**config.mk**
```make
export PLATFORM = asap7
export DESIGN_NAME = tdm_demux4
export DESIGN_NICKNAME = d
export VERILOG_FILES = /design/src/rtl/tdm_demux4_pkg.sv /design/src/rtl/tdm_slot_counter.sv /design/src/rtl/tdm_demux4.sv
export SDC_FILE = /design/constraint.sdc
export NUM_CORES = 1
export LEC_CHECK = 0
export BUFFER_PORTS_ARGS = -buffer_cell BUFx2_ASAP7_75t_R
export CAP_MARGIN = 20
export CORE_ASPECT_RATIO = 1.4
export CORE_UTILIZATION = 45
export CORNER = WC
export CTS_CLUSTER_SIZE = 24
export DETAILED_ROUTE_END_ITERATION = 8
export GPL_ROUTABILITY_DRIVEN = 0
export PLACE_DENSITY = 0.7
export SYNTH_ARGS = -nofsm -noshare
export SYNTH_HDL_FRONTEND = slang
export SYNTH_SLANG_ARGS = --single-unit
```
**constraint.sdc**
```tcl
# times in ps, capacitances in fF
create_clock -name clk -period 275 [get_ports clk]
set_input_delay 55 -clock clk [delete_from_list [all_inputs] [get_ports clk]]
set_output_delay 55 -clock clk [all_outputs]
set_load 0.5 [all_outputs]
```
**src/rtl/tdm_demux4_pkg.sv**
```systemverilog
// Shared constants for the 4-slot TDM demultiplexer: FSM encodings and slot geometry.
package tdm_demux4_pkg;

  localparam logic [0:0] ST_HUNT   = 1'b0;
  localparam logic [0:0] ST_LOCKED = 1'b1;

  localparam int SLOT_CNT = 4;
  localparam int SLOT_W   = 2;

endpackage

```
**src/rtl/tdm_slot_counter.sv**
```systemverilog
// Slot index, wrap and FrameSync miss tracking for tdm_demux4; Sel is registered,
// event flags are combinational decodes of the current sample for the parent FSM.
module tdm_slot_counter
  import tdm_demux4_pkg::*;
#(
  parameter int MISS_MAX = 2
) (
  input  logic              clk,
  input  logic              rst_n,
  input  logic              enable_i,
  input  logic              sync_i,
  input  logic              locked_i,
  output logic [SLOT_W-1:0] sel_o,
  output logic              lose_lock_o,
  output logic              mis_sync_o,
  output logic              frame_end_o
);

  localparam int MISS_W = (MISS_MAX < 2) ? 1 : $clog2(MISS_MAX + 1);

  logic [SLOT_W-1:0] sel_q, sel_d;
  logic [MISS_W-1:0] miss_q, miss_d;
  logic              slot0;

  assign slot0       = (sel_q == '0);
  assign lose_lock_o = enable_i && locked_i && !sync_i && slot0 &&
                       ((int'(miss_q) + 1) >= MISS_MAX);
  assign mis_sync_o  = enable_i && locked_i && sync_i && !slot0;
  assign frame_end_o = enable_i && locked_i && !sync_i &&
                       (sel_q == SLOT_W'(SLOT_CNT - 1));
  assign sel_o       = sel_q;

  always_comb begin
    sel_d  = sel_q;
    miss_d = miss_q;
    if (enable_i) begin
      if (sync_i) begin
        // Any accepted FrameSync restarts the frame at slot 1, locked or not.
        sel_d  = SLOT_W'(1);
        miss_d = '0;
      end else if (locked_i) begin
        if (lose_lock_o) begin
          sel_d  = '0;
          miss_d = '0;
        end else begin
          sel_d = sel_q + SLOT_W'(1);
          if (slot0) miss_d = miss_q + MISS_W'(1);
        end
      end
    end
  end

  always_ff @(posedge clk or negedge rst_n) begin
    if (!rst_n) begin
      sel_q  <= '0;
      miss_q <= '0;
    end else begin
      sel_q  <= sel_d;
      miss_q <= miss_d;
    end
  end

endmodule

```
**src/rtl/tdm_demux4.sv**
```systemverilog
// 4-slot TDM demultiplexer with FrameSync lock FSM; Out0-Out3 update together one edge
// after the slot-3 sample, Valid pulses that cycle; Enable low stalls everything.
module tdm_demux4
  import tdm_demux4_pkg::*;
#(
  parameter int WIDTH    = 1,
  parameter int MISS_MAX = 2
) (
  input  logic              clk,
  input  logic              rst_n,
  input  logic [WIDTH-1:0]  In,
  input  logic              FrameSync,
  input  logic              Enable,
  output logic [WIDTH-1:0]  Out0,
  output logic [WIDTH-1:0]  Out1,
  output logic [WIDTH-1:0]  Out2,
  output logic [WIDTH-1:0]  Out3,
  output logic              Valid,
  output logic [SLOT_W-1:0] Sel,
  output logic              Locked,
  output logic              SyncErr
);

  logic [0:0]       state_q, state_d;
  logic [WIDTH-1:0] sh0_q, sh0_d, sh1_q, sh1_d, sh2_q, sh2_d;
  logic [WIDTH-1:0] out0_q, out0_d, out1_q, out1_d, out2_q, out2_d, out3_q, out3_d;
  logic             valid_q, valid_d, sync_err_q, sync_err_d;
  logic             lose_lock, mis_sync, frame_end;

  tdm_slot_counter #(.MISS_MAX(MISS_MAX)) u_slot_counter (
    .clk         (clk),
    .rst_n       (rst_n),
    .enable_i    (Enable),
    .sync_i      (FrameSync),
    .locked_i    (state_q == ST_LOCKED),
    .sel_o       (Sel),
    .lose_lock_o (lose_lock),
    .mis_sync_o  (mis_sync),
    .frame_end_o (frame_end)
  );

  always_comb begin
    state_d    = state_q;
    sh0_d      = sh0_q;
    sh1_d      = sh1_q;
    sh2_d      = sh2_q;
    out0_d     = out0_q;
    out1_d     = out1_q;
    out2_d     = out2_q;
    out3_d     = out3_q;
    valid_d    = 1'b0;
    sync_err_d = 1'b0;
    if (Enable) begin
      if (state_q == ST_HUNT) begin
        if (FrameSync) begin
          sh0_d   = In;
          state_d = ST_LOCKED;
        end
      end else if (FrameSync) begin
        // Early FrameSync: stale slots 1-2 are overwritten before the next output load.
        sh0_d      = In;
        sync_err_d = mis_sync;
      end else if (lose_lock) begin
        state_d = ST_HUNT;
      end else if (frame_end) begin
        out0_d  = sh0_q;
        out1_d  = sh1_q;
        out2_d  = sh2_q;
        out3_d  = In;
        valid_d = 1'b1;
      end else begin
        case (Sel)
          2'd0:    sh0_d = In;
          2'd1:    sh1_d = In;
          default: sh2_d = In;
        endcase
      end
    end
  end

  always_ff @(posedge clk or negedge rst_n) begin
    if (!rst_n) begin
      state_q    <= ST_HUNT;
      sh0_q      <= '0;
      sh1_q      <= '0;
      sh2_q      <= '0;
      out0_q     <= '0;
      out1_q     <= '0;
      out2_q     <= '0;
      out3_q     <= '0;
      valid_q    <= 1'b0;
      sync_err_q <= 1'b0;
    end else begin
      state_q    <= state_d;
      sh0_q      <= sh0_d;
      sh1_q      <= sh1_d;
      sh2_q      <= sh2_d;
      out0_q     <= out0_d;
      out1_q     <= out1_d;
      out2_q     <= out2_d;
      out3_q     <= out3_d;
      valid_q    <= valid_d;
      sync_err_q <= sync_err_d;
    end
  end

  assign Out0    = out0_q;
  assign Out1    = out1_q;
  assign Out2    = out2_q;
  assign Out3    = out3_q;
  assign Valid   = valid_q;
  assign SyncErr = sync_err_q;
  assign Locked  = (state_q == ST_LOCKED);

endmodule

```
==> results of run 1 <==
==> final timing paths <==
| path | endpoint | slack, ps | depth (start not counted) |
|---|---|---|---|
| max | Out1 | -26 | 3 |
| min | u_slot_counter.sel_o[1] | 14 | 2 |
| max reg2reg | Out1 | -26 | 3 |
| min reg2reg | sh1_q | 82 | 1 |
| max in group asynchronous | sh0_q | 229 | 2 |
| min in group clk | Locked | 24 | 3 |
==> placed cells by master (no fill, tap or decap), drive strengths merged <==
master | synthesis | routed
NAND2 | 2 | 2
DFFASRHQN | 14 | 14
OAI21 | 1 | 1
TIEHI | 1 | 14
OAI22 | 2 | 2
OA21 | 2 | 2
NOR2 | 3 | 3
AND4 | 7 | 7
NOR3 | 1 | 1
AND3 | 3 | 3
AOI21 | 6 | 6
AND5 | 2 | 2
OR4 | 1 | 1
BUF | 6 | 41
OR5 | 3 | 3
INV | 13 | 13
AO221 | 2 | 2
AOI211 | 1 | 1
AO21 | 3 | 3
==> cells in the mapped netlist (all sizes together) <==
cell type,count
AND3,3
AND4,7
AND5,2
AO21,3
AO221,2
AOI21,6
AOI211,1
BUF,6
DFFASRHQN,14
INV,13
NAND2,2
NOR2,3
NOR3,1
OA21,2
OAI21,1
OAI22,2
OR4,1
OR5,3
TIEHI,1
==> stage by stage <==
stage                     util (%)  hold slack (ps)
after floorplan                  -            26.75
after global placement       60.71            70.94
after detailed placement     60.71            70.88
after CTS                    67.42            14.55
after global routing         68.99            14.26
final                        68.99            14.00
==> layout make-up <==
class | count | share of cell area [%]
well taps | 42 | 7.629
tie cells | 14 | 3.815
flip-flops and latches | 14 | 33.06
repair buffers | 37 | 21.44
inverters | 13 | 4.178
clock buffers | 4 | 2.452
multi-input cells | 39 | 27.43
==> power groups by stage <==
stage                     Sequential [mW]  Combinational [mW]  Clock (mW)
after detailed placement           0.0795              0.0764           0
after floorplan                    0.0773              0.0551           0
final                              0.0760               0.108      0.0335
after global routing               0.0773               0.113      0.0355
after global placement             0.0789              0.0763           0
after CTS                          0.0771              0.0986      0.0337
==> kinds of logic (layout without fill, tap and decap cells) <==
logic type	count (synthesis)	in the layout	share of synthesized area, %
buffers and inverters	19	54	11.92
and+or+nand+nor	22	22	20.66
DFF	14	14	48.21
other	1	14	0.3974
AOI/OAI and AO/OA	17	17	18.81
==> worst max-delay path, delay by kind of cell, from the launching register on <==
kind / cells / cell delay (ps)
and+or+nand+nor: 1 / 87
DFF: 1 / 113
buffers and inverters: 1 / 47
AOI/OAI and AO/OA: 1 / 25
==> metal layers <==
layer | track usage (%) | vias up | routed length (um)
M1 | - | 339 | -
M2 | 11.74 | 459 | 67
M3 | 11.52 | 36 | 103
M4 | 2.581 | 8 | 19
M5 | 2.705 | 0 | 7
M6 | 0 | 0 | 0
M7 | 0 | - | 0
==> repair_timing <==
item                                    CTS  global route
pin swaps                                10             2
hold buffers                              1             0
endpoints found under the hold margin    14             0
gates resized for setup                  13             3
endpoints found under the setup margin   15            20
setup buffers                             8             3
==> metrics.txt, run 1 <==
Reg power frac 35.0%; WS Path Type reg -> reg; Clock Sink Count 14; FF-to-FF Start Locked; crit-path max FO 6; FF+latch area 5.307 um^2; post-synth top area share around half; via count around 840; Gate power share 49.6%; Switch Pwr 0.06983 mW; CTS max path bufs 2; slowest stage delay, CP between 100 and 150 ps; post-synthesis instance area 11.01 um^2; initial core utilization 47.31%; max_slew headroom between 70% and 80%; drt total wl 197 um; number of remaining DRC errors 0; synthesized netlist cell count 73; Clk Latency, worst-skew pair 63 ps; die height 7.852 um; Worst path slowest cell DFFASRHQNx1; CTS root buffer BUFx2; vias in the first global route 814; DP Wirelength 142.3 um; Yosys cell types 26; worst setup margin -26.32 ps; Final period util 109.6%; Max Clock Skew 4.579 ps; RSZ-0062 raised after global routing yes; Nets 127; largest net degree at the start of global routing 15; Avg Inst Size Synth between 0.15 and 0.2 um^2; CTS Buf Count 3; H-tree lvl count 1; P_leak roughly 160 nW; Net Sw Frac roughly 32%; Pre-antenna DRT Iters 3; HP Class in -> async; synthesized flop and latch total 14; ANT nets after route 0; DP Cell Count about 150; setup_tns -264.1 ps; area of the multi-input gates 4.403 um^2; # IOs 14; drt initial violations 15; YS warnings 1; Die X 6.180 um; Power Total 0.2173 mW; clock-pin slew on the worst setup and hold paths 40 ps; number of diodes 0; Die Footprint 48.53 um^2; Final setup viols 16; core area 23.27 um^2; fill count 139; pre-CTS WS -17.44 ps; worst-path cell chain BUFx3 > OR5x1 > AOI21x1; Area Growth Syn to Fin 45.83%; largest cells by area after synthesis DFFASRHQNx1 (48%), AOI21x1 (6.4%), AND4x1 (5.6%); failing checks negative setup slack; DR vias/cell 5.166; Worst-Margin Slew around 95 ps; Worst Path Required 309 ps; fin crit period 301.3 ps; first-pass GRT wire length 343 um; status finished, violations left; fraction of layout cells with a size suffix above 1 42.15%; Int Pwr ~0.15 mW; Post-Place Cell Area 14.13 um^2; startpoint class of the critical path flop; Max Freq around 3300 MHz; Worst Setup SP Locked; pwr dens 13540 nW/um^2; fin cells around 160; sequential share of the synthesized area 48.21%; total gr overflow 0; area leader, netlist DFFASRHQNx1; Critical Path End Type flop; Final Hold Fails 0; Final Slew Violations 0; Final Cell Area 16.05 um^2; total track usage 5.784%; Site Rows 21; routed len/inst 1.209 um; maximum vdd drop 5605 uV; max-cap viol count 0; port bufs 13; part of the power in the clock network 15.4%; CTS tree built; worst path arrival time 335 ps
Power figures use the tool's default switching activity.
==> run 2, diff against run 1 <==
--- a/config.mk
+++ b/config.mk
@@ -12,8 +12,8 @@
 export CORNER = WC
 export CTS_CLUSTER_SIZE = 24
 export DETAILED_ROUTE_END_ITERATION = 8
-export GPL_ROUTABILITY_DRIVEN = 0
 export PLACE_DENSITY = 0.7
+export REMOVE_ABC_BUFFERS = 1
 export SYNTH_ARGS = -nofsm -noshare
 export SYNTH_HDL_FRONTEND = slang
 export SYNTH_SLANG_ARGS = --single-unit
==> run 2 against run 1 <==
- non-clock buffer count is 5 higher
- sequential power hardly changed
- via count up 11%
- largest cell class unchanged
- hold slack better by 1.3 ps
- the flow still finishes with violations (negative setup slack)
- highest routed layer unchanged
- critical path type unchanged
==> metrics.txt, run 2 (synthesized netlist as in run 1, its figures left out) <==
Final setup viols 16; WS Path Type reg -> reg; startpoint class of the critical path flop; initial core utilization 47.31%; commonest non-fill, non-tap cell in the layout BUFx2; CTS root buffer BUFx2; DR vias/cell 5.575; Pre-antenna DRT Iters 2; Worst R2R Setup Slack -36 ps; via count 931; Clk Latency, worst-skew pair 62 ps; number of remaining DRC errors 0; Hold Slack roughly 15 ps; Area Growth Syn to Fin 50.60%; first-pass GRT wire length 370 um; drt total wl 218 um; total gr overflow 0; # IOs 14; Worst Path Required just over 300 ps; Final period util 113.1%; HP Class in -> async; Site Rows 21; Placer Congestion around 0.47; Final Slew Violations 0; Worst-Margin Slew 91.80 ps; Critical Path End Type flop; total track usage 6.314%; CTS Buf Count 3; number of diodes 0; port bufs 13; Final Hold Fails 0; CTS max path bufs 2; largest net degree at the start of global routing 17; fin crit period around 310 ps; worst path arrival time roughly 340 ps; Die X 6.180 um; Die Footprint 48.53 um^2; status finished, violations left; maximum vdd drop 5363 uV; max-cap viol count 0; P_leak 175.9 nW; routed len/inst 1.305 um; H-tree lvl count 1; RSZ-0062 raised after global routing yes; vias in the first global route 873; pwr dens approximately 13000 nW/um^2; max_slew headroom 71.31%; Nets 132; fraction of layout cells with a size suffix above 1 44.80%; CTS tree built; DP Wirelength 147.5 um; Max Clock Skew 5.826 ps; drt initial violations 16; pre-CTS WS -17.84 ps; Clock Sink Count 14; worst setup margin -36.07 ps; clock-pin slew on the worst setup and hold paths 40 ps; Max Freq roughly 3200 MHz; core area ~23 um^2; most frequent cells in the layout BUFx2 (29), DFFASRHQNx1 (14), TIEHIx1 (14); ANT nets after route 0; failing checks negative setup slack; crit-path max FO 4; die height 7.852 um
-- run 2: worst max-delay path, stage by stage (launching register included) --
cell and delay, ps:
DFFASRHQNx1 101, BUFx6f 41, BUFx6f 28, OR5x1 87, AOI21x1 22
-- run 2: per-layer routing --
| layer | wire length (um) | global-route usage (%) |
|---|---|---|
| M6 | 0 | 0 |
| M3 | 112 | 13.19 |
| M7 | 0 | 0 |
| M2 | 76 | 12.46 |
| M4 | 21 | 2.396 |
| M5 | 7 | 2.885 |
-- run 2: repair_timing --
action,CTS,global route
hold endpoints to repair,14,0
resized for setup,15,5
setup buffers,12,3
pin swaps,10,5
setup endpoints to repair,14,18
hold buffers,1,0
-- run 2: where the power goes --
part | leakage, nW | switching [mW] | total (mW) | internal [mW]
clock | 2.83 | 0.0145 | 0.0233 | 0.00878
combinational | 139 | 0.0486 | 0.119 | 0.0699
sequential | 34.0 | 0.00982 | 0.0760 | 0.0662
-- run 2: final cells by class --
cell class / instances / area, um^2
repair buffers: 42 / 3.995
well taps: 42 / 1.225
inverters: 13 / 0.6853
tie cells: 14 / 0.6124
clock buffers: 3 / 0.2187
multi-input cells: 39 / 4.534
fillers: 117 / 6.692
flip-flops and latches: 14 / 5.307
-- run 2: final timing paths --
| check | endpoint | from | cells after the start |
|---|---|---|---|
| max | sh1_q | u_slot_counter.sel_o[0] | 4 |
| min | Out0 | rst_n | 2 |
| max reg2reg | sh1_q | u_slot_counter.sel_o[0] | 4 |
| min reg2reg | Out2 | Out2 | 1 |
| max in group asynchronous | Out3 | rst_n | 2 |
| min in group clk | Out3 | In | 3 |
-- run 2: metrics by stage --
| stage | cells | power (mW) | instance area (um^2) | util, % | TNS, ps |
|---|---|---|---|---|---|
| 2_1_floorplan | 80 | 0.1223 | 10.89 | - | -233.2 |
| 3_3_place_gp | 148 | 0.1562 | 14.26 | 61.28 | -91.68 |
| 3_5_place_dp | 148 | 0.1572 | 14.26 | 61.28 | -117.1 |
| 4_1_cts | 164 | 0.2076 | 16.10 | 69.17 | -310.2 |
| 5_1_grt | 167 | 0.2258 | 16.58 | 71.24 | -449.7 |
| 6_report | 167 | 0.2179 | 16.58 | 71.24 | -354.0 |
==> run 3, diff against run 2 <==
--- a/config.mk
+++ b/config.mk
@@ -5,6 +5,8 @@
 export SDC_FILE = /design/constraint.sdc
 export NUM_CORES = 1
 export LEC_CHECK = 0
+export ABC_AREA = 1
+export ABC_CLOCK_PERIOD_IN_PS = 275
 export BUFFER_PORTS_ARGS = -buffer_cell BUFx2_ASAP7_75t_R
 export CAP_MARGIN = 20
 export CORE_ASPECT_RATIO = 1.4
==> run 3 against run 2 <==
- critical path type is now reg -> out
- area after synthesis rose by 4.6%
- register-to-register slack improved by 3 ps
- the flow still finishes with violations (negative setup slack)
- cell area increased by 4.0%
- total power shrank 13%
- non-clock buffer count down 1
==> metrics.txt, run 3 <==
maximum vdd drop 5680 uV; Power Total 0.1901 mW; Nets 145; Synth top cells by count DFFASRHQNx1 (14), INVx1 (14), NAND2x1 (11); HP Class in -> async; startpoint class of the critical path flop; Worst path slowest cell DFFASRHQNx1; Yosys cell types 20; largest family of logic cells by synthesized area simple AND/OR/NAND/NOR gates; clock-pin slew on the worst setup and hold paths 35 ps; simple-gate area share of the yosys netlist 26.46%; routed len/inst 1.228 um; Die Footprint 50.11 um^2; status finished, violations left; fill count 140; die height around 8.0 um; Final Hold Fails 0; FF+latch area 5.307 um^2; largest net degree at the start of global routing 15; Clk Latency, worst-skew pair 61 ps; Final period util 114.5%; Post-synth top flop DFFASRHQNx1; post-synthesis instance area 11.52 um^2; vias in the first global route 827; largest cells by area after synthesis DFFASRHQNx1 (46%), NAND2x1 (8.4%), OAI21x1 (7.1%); Top cell by count, worst path BUFx6f; area leader, netlist DFFASRHQNx1; xor/xnor cell area share of the yosys netlist 0%; drt total wl 221 um; Worst-Margin Slew between 90 and 100 ps; Largest delay share family, worst path flip-flops; Avg Inst Size Synth 0.1422 um^2; Critical Path End Type primary output; Crit path buffers/inverters 4; CTS max path bufs 2; failing checks negative setup slack; CTS root buffer BUFx2; total gr overflow 0; pre-CTS WS -29.14 ps; synthesized netlist cell count 81; area of the multi-input gates 5.190 um^2; slowest stage delay, CP 101 ps; Final Cell Area 17.23 um^2; Final Slew Violations 0; Final setup viols 15; max_slew headroom between 70% and 80%; first-pass GRT wire length ~360 um; ANT nets after route 0; most frequent cells in the layout BUFx2 (26), DFFASRHQNx1 (14), TIEHIx1 (14); pwr dens 11030 nW/um^2; sequential share of the synthesized area 46.08%; Site Rows 21; Placer Congestion around 0.5; core area roughly 24 um^2; via count 834; Max Freq 3177 MHz; fraction of layout cells with a size suffix above 1 47.83%; initial core utilization roughly half; worst path arrival time 260 ps; adder-cell area share of the yosys netlist 0%; Area Growth Syn to Fin 49.62%; fraction of registers with async set/reset 100.0%; worst setup margin -39.76 ps; drt initial violations 13; number of diodes 0; Pre-antenna DRT Iters 3; worst-path cell chain BUFx3 > INVx3 > BUFx6f > BUFx6f; max-cap viol count 0; Post-Place Cell Area 15.12 um^2; YS warnings 1; P_leak 174.3 nW; Max Clock Skew 4.132 ps; WS Path Type reg -> out; RSZ-0062 raised after global routing yes; H-tree lvl count 1; Die X 6.275 um; CTS Buf Count 3; DR vias/cell 4.633; # IOs 14; compound-gate portion of the synthesized area 15.82%; Clock Sink Count 14; DP Wirelength between 150 and 200 um; synthesized flop and latch total 14; Hold Slack approximately 18 ps; fin crit period 314.8 ps; commonest non-fill, non-tap cell in the layout BUFx2; number of remaining DRC errors 0; CTS tree built; Worst Path Required 220 ps; port bufs 13; post-synth top area share a little under half; setup_tns -419.8 ps; total track usage 5.675%; crit-path max FO 2
## run 3: cell count changes after synthesis, moves of 4 or more
cell,change
AOI21x1,-4
NAND2x1,+9
INVx1,+4
AND4x1,-5
OAI21x1,+6
NAND2x2,+4
## run 3: area by class of cell
cell class / count / share of cell area, %
Clock buffer: 3 / 1.269
Tap cell: 42 / 7.107
Tie cell: 14 / 3.553
Sequential cell: 14 / 30.80
Multi-Input combinational cell: 47 / 30.12
Timing Repair Buffer: 41 / 20.90
Inverter: 19 / 6.261
## run 3: kinds of logic (layout without fill, tap and decap cells)
group                  Yosys count  in the layout
AOI/OAI and AO/OA               17             17
buffers and inverters           20             63
DFF                             14             14
other                            1             14
and+or+nand+nor                 29             30
## run 3: where the power goes
group	internal [mW]	switching (mW)	total, mW
registers	0.0618	0.00754	0.0694
clock network	0.00877	0.0138	0.0226
logic	0.0545	0.0435	0.0981
## run 3: repair_timing
action,4_1_cts,5_1_grt
hold buffers,1,0
setup endpoints to repair,15,20
cloned,1,0
setup buffers,5,7
pin swaps,6,14
endpoints found under the hold margin,14,0
resized for setup,24,4
## run 3: metal layers
metal	global-route usage (%)	vias up	wire length [um]
M7	0	-	0
M6	0	0	0
M5	2.356	0	4
M4	2.282	7	11
M3	13.24	28	133
M2	9.510	454	70
M1	-	345	-
## run 3: worst register-to-register path, delay by kind of cell (launching register included)
family / cells / stage delay, ps
buffers and inverters: 3 / 104
AOI/OAI and AO/OA: 1 / 27
and+or+nand+nor: 2 / 50
DFF: 1 / 101
## run 3: stage by stage
step | util, % | cells
final | 72.16 | 180
after CTS | 69.35 | 173
after global routing | 72.16 | 180
after global placement | 63.31 | 163
after detailed placement | 63.31 | 163
after floorplan | - | 93
## run 3: path summary, 6_finish.rpt
kind | slack, ps | to | start | cells past startpoint
setup / recovery | -40 | Sel[0] | u_slot_counter.sel_o[0] | 4
hold / removal | 18 | u_slot_counter.miss_q[1] | rst_n | 2
setup reg to reg | -34 | u_slot_counter.miss_q[1] | u_slot_counter.sel_o[0] | 6
hold reg to reg | 96 | sh0_q | sh0_q | 3
max in group asynchronous | 228 | u_slot_counter.sel_o[0] | rst_n | 2
min in group clk | 28 | sh2_q | In | 3
